[src/rtl/regfile_pkg.sv]
// Shared definitions for the register-file write bank and its read mux:
// bank geometry and the clear-sequencer state encoding.
package regfile_pkg;

  localparam int NUM_REGS = 32;
  localparam int ADDR_W   = 5;

  typedef enum logic {
    IDLE  = 1'b0,
    CLEAR = 1'b1
  } state_t;

endpackage

[src/rtl/reg_wr_decoder.sv]
// Write-address decoder: turns a 5-bit register index into a one-hot write
// enable, forced to all-zero when no write is firing.
module reg_wr_decoder
  import regfile_pkg::*;
(
  input  logic                en,
  input  logic [ADDR_W-1:0]   addr,
  output logic [NUM_REGS-1:0] we
);

  always_comb begin
    we = '0;
    if (en) we[addr] = 1'b1;
  end

endmodule

[src/rtl/regfile_write_bank.sv]
// Write side of the 32-entry register file with a one-entry-per-cycle bulk clear.
// Build option: define REGFILE_ZERO_REG_EN to hardwire register 0 to zero.
module regfile_write_bank
  import regfile_pkg::*;
#(
  parameter int N = 4
)
(
  input  logic                  clk,
  input  logic                  rst_n,
  input  logic                  wr_valid,
  output logic                  wr_ready,
  input  logic [ADDR_W-1:0]     wr_addr,
  input  logic [N-1:0]          wr_data,
  input  logic                  clr_req,
  output logic                  busy,
  output logic [NUM_REGS*N-1:0] q
);

`ifdef REGFILE_ZERO_REG_EN
  localparam bit ZERO_REG = 1'b1;
`else
  localparam bit ZERO_REG = 1'b0;
`endif

  state_t                state, state_next;
  logic [ADDR_W-1:0]     ptr;
  logic                  wr_fire;
  logic [NUM_REGS-1:0]   wr_we;
  logic [NUM_REGS-1:0]   clr_we;

  always_ff @(posedge clk or negedge rst_n) begin
    if (!rst_n) state <= IDLE;
    else        state <= state_next;
  end

  always_comb begin
    state_next = state;
    case (state)
      IDLE:    if (clr_req) state_next = CLEAR;
      CLEAR:   if (ptr == ADDR_W'(NUM_REGS - 1)) state_next = IDLE;
      default: state_next = IDLE;
    endcase
  end

  always_comb begin
    wr_ready = (state == IDLE);
    busy     = (state == CLEAR);
  end

  // ptr sits at 0 throughout IDLE so a clear always starts from register 0
  always_ff @(posedge clk or negedge rst_n) begin
    if (!rst_n)               ptr <= '0;
    else if (state == CLEAR)  ptr <= ptr + 1'b1;
    else                      ptr <= '0;
  end

  assign wr_fire = wr_valid & wr_ready;

  reg_wr_decoder u_dec (
    .en   (wr_fire),
    .addr (wr_addr),
    .we   (wr_we)
  );

  always_comb begin
    clr_we = '0;
    if (state == CLEAR) clr_we[ptr] = 1'b1;
  end

  // Writes only fire in IDLE and clears only in CLEAR, so the two never collide
  for (genvar k = 0; k < NUM_REGS; k++) begin : g_reg
    if (ZERO_REG && k == 0) begin : g_zero
      assign q[k*N +: N] = '0;
    end else begin : g_store
      logic [N-1:0] r;
      always_ff @(posedge clk or negedge rst_n) begin
        if (!rst_n)         r <= '0;
        else if (clr_we[k]) r <= '0;
        else if (wr_we[k])  r <= wr_data;
      end
      assign q[k*N +: N] = r;
    end
  end

endmodule

[config.mk]
export PLATFORM = asap7
export DESIGN_NAME = regfile_write_bank
export DESIGN_NICKNAME = d
export VERILOG_FILES = /design/src/rtl/regfile_pkg.sv /design/src/rtl/reg_wr_decoder.sv /design/src/rtl/regfile_write_bank.sv
export SDC_FILE = /design/constraint.sdc
export NUM_CORES = 1
export LEC_CHECK = 0
export ABC_AREA = 0
export BUFFER_PORTS_ARGS = -buffer_cell BUFx2_ASAP7_75t_R
export CAP_MARGIN = 20
export CORE_AREA = 1.2 1.2 13.1 18
export CORNER = TC
export CTS_CLUSTER_DIAMETER = 5
export CTS_CLUSTER_SIZE = 30
export DETAILED_ROUTE_END_ITERATION = 6
export DIE_AREA = 0 0 14.3 19.2
export GPL_ROUTABILITY_DRIVEN = 0
export HOLD_SLACK_MARGIN = 3.0
export PLACE_DENSITY = 0.84
export SYNTH_ARGS = -nofsm -noshare
export SYNTH_HDL_FRONTEND = slang
export SYNTH_SLANG_ARGS = --single-unit
[constraint.sdc]
# times in ps, capacitances in fF
create_clock -name clk -period 220 [get_ports clk]
set_clock_uncertainty 5 [all_clocks]
set_input_delay 44 -clock clk [delete_from_list [all_inputs] [get_ports clk]]
set_output_delay 44 -clock clk [all_outputs]
set_load 5 [all_outputs]
==> impl_metrics.ini, run 1 <==
[routing]
wire_per_inst_um = 2.16
first_pass_iters = 5
drcViolationCount = 0
drtAntennaViolNets = 0
viasPerCell = 6.77
drt_wl_total_mm = 2.69
drt-initial-drc-count = 188
vias = 8414

[logic_synthesis]
synth_comb_area_leader = compound AO/OA/AOI/OAI gates
synthArstFlopShare = 1.00
yosysTopAreaCellShare = 0.527
synth_area_per_cell_um2 = 0.146
synth-simple-area-share = 0.177
ys_ff_latch = 134
synthesis.area_um2 = 96.5
yosysUniqueCellTypes = 31
synth.largest_area_cell = DFFASRHQNx1
synth-seq-area-share = 0.527
synthAdderAreaFrac = 0
syn_inst = 663
ys_dominant_reg_cell = DFFASRHQNx1
yosysWarnings = 1
synth_area_leaders = DFFASRHQNx1 (53%), OA211x2 (12%), NAND2x1 (7.7%)
synth-compound-area-share = 0.185
synthXorXnorAreaFrac = 0.00166

[timing]
relSlewSlack = 0.567
period_needed_ps = 274
hold_violations = 0
slew_violations = 0
tightest_slew_ps = 139
setup_ws_ps = -54.0
setup-violations-final = 260
fmax_mhz = 3650
min_period_over_period = 1.25
rsz0062_at_grt = yes

[layout]
drive_gt1_frac = 0.475
layout_common_cells = BUFx3 (282), INVx1 (136), DFFASRHQNx1 (134), TIEHIx1 (134), OA211x2 (100)
final_common_cell = BUFx3
fillCellCount = 773
area_delta_synth_final_pct = 46.2
fin_nets = 1120
n_antenna_cell = 0
fin_util = 0.724
final_cells = 1242

[placed_design]
io_buffers = 142
dp_cells = 1074
dp_hpwl_mm = 1.78

[clock_network]
cts_tree = built
htreeDepth = 4
cts_buffer_depth = 2
cts_sinks = 134
clk_latency_ps = 85
cts_buffers = 17
path_clk_slew_ps = 16
cts-root-buf = BUFx4

[grt]
grt.total_usage = 0.112
grt_pass1_wl_mm = 3.95
overflow = 0
grt_pass1_vias = 7537
grt_max_degree = 31

[critical_path]
cpLargestDelayFamily = simple AND/OR/NAND/NOR gates
crit_type = flip-flop to flip-flop
crit_path_end = g_reg[5].g_store.r[0]
endpoint_kind = flip-flop
required_ps = 277
crit_cells = 6
cp_slowest_cell = OR5x2
r2r_end = g_reg[5].g_store.r[0]
rrSetupSlack_ps = -54
cp_cell_sequence = BUFx3 > BUFx6f > NAND3x2 > OR5x2 > NAND2x1 > OA211x2
worst-path-buf-inv = 2
crit_fanout = 8
worst_path_largest_cell_delay_ps = 69
worst_setup_path_start_kind = flip-flop
reg2regPathDepth = 6
r2r_start = busy
startpoint = busy
arrival_ps = 331

[worst_hold_path]
hold_path.class = primary input to flip-flop

[power_and_ir_drop]
p_per_area_mw_per_mm2 = 18900
irDropWorstVdd_v = 0.00601
p_leak_nw = 142
total_power_mw = 2.67

[floorplanning]
ios = 143
coreArea_um2 = 195
die_h_um = 19.2
start_util = 0.495
die_area_um2 = 275
fp.dieW_um = 14.3
rows = 61

[job]
maxCapViolations = 0

[run_status]
outcome = finished with violations
violations = negative setup slack
==> through the flow <==
step	setup slack, ps	hold slack [ps]	area, um^2	setup TNS [ps]
6_report	-54.0	15.4	141	-6606
3_3_place_gp	-41.8	61.8	120	-3244
4_1_cts	-45.5	11.4	138	-5780
2_1_floorplan	-57.6	17.8	103	-5411
3_5_place_dp	-47.8	62.0	120	-3516
5_1_grt	-58.8	10.9	141	-8312
==> sequential cells by signal (all words and copies together) (netlist names) <==
register,flops
busy,1
ptr,5
g.g_store.r,128
==> area by class of cell <==
cell class | instances | area [um^2] | area share
Multi-Input combinational cell | 338 | 36.7 | 0.260
Tie cell | 134 | 5.86 | 0.0416
Clock inverter | 8 | 0.714 | 0.00507
Timing Repair Buffer | 343 | 32.6 | 0.231
Inverter | 139 | 6.17 | 0.0437
Sequential cell | 134 | 50.8 | 0.360
Clock buffer | 24 | 4.68 | 0.0332
Tap cell | 122 | 3.56 | 0.0252
==> per-layer routing <==
metal / track usage / vias up / wire [um] / part of all wire
M1: - / 2992 / - / -
M2: 0.234 / 4504 / 770 / 0.29
M3: 0.254 / 806 / 1460 / 0.54
M4: 0.0287 / 112 / 349 / 0.13
M5: 0.0292 / 0 / 108 / 0.040
M6: 0 / 0 / 0 / 0
M7: 0 / - / 0 / 0
==> worst min path at each step <==
stage	end	slack [ps]	depth (start not counted)	from
final	g_reg[2].g_store.r[3]	15	2	wr_data[3]
after global routing	g_reg[26].g_store.r[3]	11	2	wr_data[3]
after CTS	g_reg[2].g_store.r[3]	11	2	wr_data[3]
after detailed placement	g_reg[14].g_store.r[1]	62	1	rst_n
after global placement	g_reg[14].g_store.r[1]	62	1	rst_n
after floorplan	busy	18	0	rst_n
==> power by group <==
part / switching, mW / leakage [nW] / internal [mW]
combinational: 0.623 / 115 / 0.588
sequential: 0.0666 / 19.2 / 0.635
clock: 0.305 / 7.75 / 0.452
total: 0.995 / 142 / 1.68
==> repair_timing <==
action,CTS,global route
setup endpoints to repair,259,260
hold buffers,5,0
gates cloned,3,2
hold endpoints to repair,31,0
setup buffers,94,32
resized for setup,174,16
pin swaps,70,43
==> synthesized netlist by cell type, drive strengths merged (8+ instances only) <==
cell / instances
AND3: 8
DFFASRHQN: 134
OR3: 21
AO32: 8
NOR2: 11
AO21: 20
OR5: 14
AO22: 20
INV: 139
NAND2: 86
OR4: 20
OA211: 100
BUF: 53
==> cell families (layout without fill, tap and decap cells) <==
logic type,count (synthesis),in the layout
AO/OA/AOI/OAI,154,154
XOR/XNOR,1,1
buffers and inverters,192,514
flip-flops,134,134
other,1,134
AND/OR/NAND/NOR,181,183
Power figures use the tool's default switching activity.
==> run 2, diff against run 1 <==
--- a/config.mk
+++ b/config.mk
@@ -10,8 +10,9 @@
 export CAP_MARGIN = 20
 export CORE_AREA = 1.2 1.2 13.1 18
 export CORNER = TC
+export CTS_BUF_LIST = BUFx8_ASAP7_75t_R
 export CTS_CLUSTER_DIAMETER = 5
-export CTS_CLUSTER_SIZE = 30
+export CTS_CLUSTER_SIZE = 24
 export DETAILED_ROUTE_END_ITERATION = 6
 export DIE_AREA = 0 0 14.3 19.2
 export GPL_ROUTABILITY_DRIVEN = 0
==> run 2 against run 1 <==
Against the previous run: total power fell by 6.8%; critical path type unchanged; wire length fell by 3.2%; count of clock-buffer cells in the layout fell by 3; non-clock buffer count fell by 35; the flow still finishes with violations (negative setup slack); register-to-register slack improved by 2 ps.
==> impl_metrics.ini, run 2 (synthesis results as in run 1) <==
[run_status]
outcome = finished with violations
violations = negative setup slack

[critical_path]
crit_type = flip-flop to flip-flop
rrSetupSlack_ps = -52
required_ps = 261
reg2regPathDepth = 6
r2r_start = busy
arrival_ps = 313
worst_setup_path_start_kind = flip-flop
r2r_end = g_reg[5].g_store.r[0]
cp_cell_sequence = BUFx3 > BUFx6f > NAND3x2 > OR5x2 > NAND2x1 > OA211x2
endpoint_kind = flip-flop
cp_slowest_cell = OR5x2
startpoint = busy
worst_path_largest_cell_delay_ps = 69
crit_fanout = 8

[grt]
grt.total_usage = 0.107
grt_pass1_wl_mm = 3.76
overflow = 0
grt_pass1_vias = 7296
grt_max_degree = 38

[clock_network]
cts_sinks = 134
cts_tree = built
cts_buffers = 17
path_clk_slew_ps = 17
cts-root-buf = BUFx8
htreeDepth = 4
cts_buffer_depth = 2
clk_latency_ps = 66

[layout]
area_delta_synth_final_pct = 41.5
drive_gt1_frac = 0.457
fin_nets = 1085
largest_reg_flops = 128
regMostFlops = g.g_store.r
fin_area_um2 = 136
final_cells = 1207
fin_util = 0.701
layout_common_cells = BUFx3 (224), INVx1 (135), DFFASRHQNx1 (134), TIEHIx1 (134), OA211x2 (100)
fillCellCount = 813
final_common_cell = BUFx3
n_antenna_cell = 0

[routing]
drt-initial-drc-count = 186
wire_per_inst_um = 2.15
first_pass_iters = 4
drcViolationCount = 0
viasPerCell = 6.97
drtAntennaViolNets = 0
drt_wl_total_mm = 2.60
vias = 8418

[placed_design]
pre_cts_slack_ps = -47.8
dpl_cell_area_um2 = 120
dp_hpwl_mm = 1.78
dp_cells = 1074
io_buffers = 142

[timing]
slew_violations = 0
fmax_mhz = 3680
holdWs_ps = 7.40
min_period_over_period = 1.23
period_needed_ps = 272
hold_violations = 0
setup_ws_ps = -51.5
tns_ps = -4981
setup-violations-final = 151
rsz0062_at_grt = yes
tightest_slew_ps = 104
relSlewSlack = 0.674

[floorplanning]
coreArea_um2 = 195
rows = 61
ios = 143
fp.dieW_um = 14.3
die_area_um2 = 275
die_h_um = 19.2
start_util = 0.495

[power_and_ir_drop]
p_leak_nw = 132
total_power_mw = 2.49
p_per_area_mw_per_mm2 = 18200
irDropWorstVdd_v = 0.00606

[job]
maxCapViolations = 0

[worst_hold_path]
hold_path.class = primary input to asynchronous set/reset pin
-- run 2: cell types whose count changed in the layout (fill, tap and decap cells not counted), sizes merged --
cell | before | now
BUF | 367 | 329
INV | 147 | 150
-- run 2: critical path, delay by kind of cell, from the launching register on --
family          cells  cell delay (ps)
buf+inv             2               46
flops               1               64
compound gates      1               29
simple gates        3              105
-- run 2: what timing repair did --
item | 4_1_cts | 5_1_grt
gates cloned | 3 | 1
setup buffers | 58 | 37
hold buffers | 2 | 0
resized for setup | 44 | 112
setup endpoints to repair | 184 | 238
pin swaps | 86 | 33
hold endpoints to repair | 31 | 0
-- run 2: power by group --
group          internal (mW)  switching (mW)
Combinational          0.548           0.608
Clock                  0.342           0.290
Sequential             0.634          0.0671
Total                   1.52           0.965
-- run 2: final cells by class --
cell class	instances	area [um^2]	share of cell area
multi-input combinational	338	36.5	0.267
tap	122	3.56	0.0261
clock buffer	21	3.67	0.0269
clock inverter	11	0.889	0.00652
timing repair buffer	308	29.0	0.213
inverter	139	6.18	0.0453
sequential	134	50.8	0.372
tie	134	5.86	0.0429
-- run 2: worst max-delay path by stage --
stage | to | slack (ps)
floorplan | g_reg[20].g_store.r[2] | -58
global placement | g_reg[21].g_store.r[0] | -42
detailed placement | g_reg[5].g_store.r[3] | -48
CTS | g_reg[21].g_store.r[2] | -45
global route | g_reg[5].g_store.r[0] | -57
finish | g_reg[5].g_store.r[0] | -52
-- run 2: metal layers --
metal  track usage  vias up  routed length (um)
M1               -     2922                   -
M2           0.223     4500                 749
M3           0.240      877                1400
M4          0.0248      117                 354
M5          0.0335        2                  97
M6               0        0                   0
M7               0        -                   0
==> run 3, diff against run 2 <==
--- a/config.mk
+++ b/config.mk
@@ -8,16 +8,18 @@
 export ABC_AREA = 0
 export BUFFER_PORTS_ARGS = -buffer_cell BUFx2_ASAP7_75t_R
 export CAP_MARGIN = 20
-export CORE_AREA = 1.2 1.2 13.1 18
+export CORE_AREA = 1.2 1.2 13.2 18.2
 export CORNER = TC
 export CTS_BUF_LIST = BUFx8_ASAP7_75t_R
 export CTS_CLUSTER_DIAMETER = 5
 export CTS_CLUSTER_SIZE = 24
 export DETAILED_ROUTE_END_ITERATION = 6
-export DIE_AREA = 0 0 14.3 19.2
+export DIE_AREA = 0 0 14.4 19.4
 export GPL_ROUTABILITY_DRIVEN = 0
 export HOLD_SLACK_MARGIN = 3.0
 export PLACE_DENSITY = 0.84
 export SYNTH_ARGS = -nofsm -noshare
 export SYNTH_HDL_FRONTEND = slang
+export SYNTH_HIERARCHICAL = 1
+export SYNTH_MINIMUM_KEEP_SIZE = 0
 export SYNTH_SLANG_ARGS = --single-unit
==> run 3 against run 2 <==
Against the previous run: the flow still finishes with violations (negative setup slack); total power is 7.4% higher; synthesized area is 2.2% higher; register-to-register slack gained 17 ps; critical path depth is the same; non-clock buffer count grew 23; final area is 5.1% higher; critical path type unchanged; largest cell class unchanged.
==> impl_metrics.ini, run 3 <==
[run_status]
outcome = finished with violations
violations = negative setup slack

[routing]
drtAntennaViolNets = 0
first_pass_iters = 4
wire_per_inst_um = 2.11
drt-initial-drc-count = 229
vias = 8633
drcViolationCount = 0
viasPerCell = 6.64
drt_wl_total_mm = 2.74

[logic_synthesis]
synth_area_leaders = DFFASRHQNx1 (52%), OA211x2 (11%), NAND2x1 (9.0%)
synth.largest_area_cell = DFFASRHQNx1
yosysTopAreaCellShare = 0.515
yosysUniqueCellTypes = 27
ys_dominant_reg_cell = DFFASRHQNx1
yosysWarnings = 33
synthesis.area_um2 = 98.6
synth-seq-area-share = 0.515
synth_area_per_cell_um2 = 0.138
syn_inst = 714
yosysMostFrequentCell = INVx1
ys_ff_latch = 134
netlist_top_cells_count = INVx1 (161), DFFASRHQNx1 (134), NAND2x1 (101)
synthArstFlopShare = 1.00

[floorplanning]
die_h_um = 19.4
ios = 143
coreArea_um2 = 200
fp.dieW_um = 14.4
rows = 62
start_util = 0.493
die_area_um2 = 279

[layout]
layout_common_cells = BUFx3 (270), DFFASRHQNx1 (134), TIEHIx1 (134), INVx1 (130), NAND2x1 (97)
fin_nets = 1177
multi_input_area_um2 = 40.0
regArea_um2 = 50.8
area_delta_synth_final_pct = 45.5
fillCellCount = 868
fin_util = 0.718
fin_area_um2 = 143
final_cells = 1301
final_common_cell = BUFx3
regMostFlops = g.g_store.r
largest_reg_flops = 128
n_antenna_cell = 0
drive_gt1_frac = 0.499

[grt]
top_usage_layer = M3
overflow = 0
grt_pass1_vias = 7718
use_m2 = 0.224
m3_usage = 0.243
grt_max_degree = 34
grt.total_usage = 0.108
gr-usage-m4 = 0.0256
grt_pass1_wl_mm = 3.91

[placed_design]
dpl_cell_area_um2 = 122
pre_cts_slack_ps = -33.5
io_buffers = 142
dp_cells = 1131
dp_hpwl_mm = 1.73

[clock_network]
htreeDepth = 4
cts-root-buf = BUFx8
clk_latency_ps = 65
cts_tree = built
cts_sinks = 134
cts_buffers = 17
path_clk_slew_ps = 17
cts_buffer_depth = 2

[timing]
tightest_slew_ps = 105
rsz0062_at_grt = yes
setup-violations-final = 146
setup_ws_ps = -34.7
min_period_over_period = 1.16
period_needed_ps = 255
tns_ps = -3305
hold_violations = 0
slew_violations = 0
relSlewSlack = 0.671
holdWs_ps = 3.71
fmax_mhz = 3930

[job]
maxCapViolations = 0

[critical_path]
worst_setup_path_start_kind = flip-flop
worst_path_largest_cell_delay_ps = 66
worst-path-buf-inv = 1
crit_type = flip-flop to flip-flop
arrival_ps = 296
cp_slowest_cell = DFFASRHQNx1
required_ps = 261
endpoint_kind = flip-flop
crit_fanout = 8
cpLargestDelayFamily = simple AND/OR/NAND/NOR gates
cp_cell_sequence = AND2x4 > AND4x2 > AND3x4 > INVx4 > NAND2x1 > OA211x2

[power_and_ir_drop]
total_power_mw = 2.67
p_per_area_mw_per_mm2 = 18600
irDropWorstVdd_v = 0.00622
p_leak_nw = 148

[worst_hold_path]
hold_path.class = primary input to asynchronous set/reset pin
==> run 3: changes by cell type after synthesis, sizes merged, moves of 18 or more <==
cell  change
AO22     -20
NOR2     +23
BUF      -18
AND2     +23
INV      +26
OA21     +32
==> run 3: final timing paths <==
path | from | end | slack (ps) | depth (start not counted)
min in group clk | clr_req | busy | 17 | 3
hold reg to reg | g_reg[29].g_store.r[3] | g_reg[29].g_store.r[3] | 75 | 2
setup / recovery | busy | g_reg[31].g_store.r[1] | -35 | 6
hold / removal | rst_n | g_reg[9].g_store.r[2] | 4 | 2
max in group asynchronous | rst_n | g_reg[19].g_store.r[3] | 119 | 3
setup reg to reg | busy | g_reg[31].g_store.r[1] | -35 | 6
==> run 3: cell type report <==
class                           count  area share
Sequential cell                   134       0.354
Multi-Input combinational cell    381       0.279
Tap cell                          124      0.0252
Clock inverter                     15      0.0105
Tie cell                          134      0.0409
Inverter                          165      0.0579
Clock buffer                       17      0.0207
Timing Repair Buffer              331       0.212
==> run 3: logic make-up after synthesis <==
group,share of synthesized area
simple gates,0.199
buf+inv,0.105
compound gates,0.177
flops,0.515
xor+xnor,0.00325
other cells,0.000444
==> run 3: per-layer routing <==
metal	vias to the layer above	share of wire	routed length, um
M3	805	0.55	1500
M5	2	0.036	99
M7	-	0	0
M4	147	0.13	356
M2	4611	0.29	784
M6	0	0	0
M1	3068	-	-
==> run 3: power by group <==
part / switching (mW) / internal, mW / total, mW
sequential: 0.0810 / 0.655 / 0.735
combinational: 0.691 / 0.642 / 1.33
clock: 0.311 / 0.293 / 0.605
total: 1.08 / 1.59 / 2.67
==> run 3: repair_timing <==
action / in CTS / in global routing
pin swaps: 41 / 25
gates resized for setup: 83 / 103
hold buffers: 2 / 0
setup endpoints to repair: 204 / 253
setup buffers: 70 / 64
endpoints found under the hold margin: 29 / 0
gates cloned: 1 / 1
==> run 3: worst reg2reg max path, stage delays in order (launching register included) <==
cell         delay (ps)
DFFASRHQNx1          66
AND2x4               29
AND4x2               44
AND3x4               35
INVx4                13
NAND2x1              13
OA211x2              30
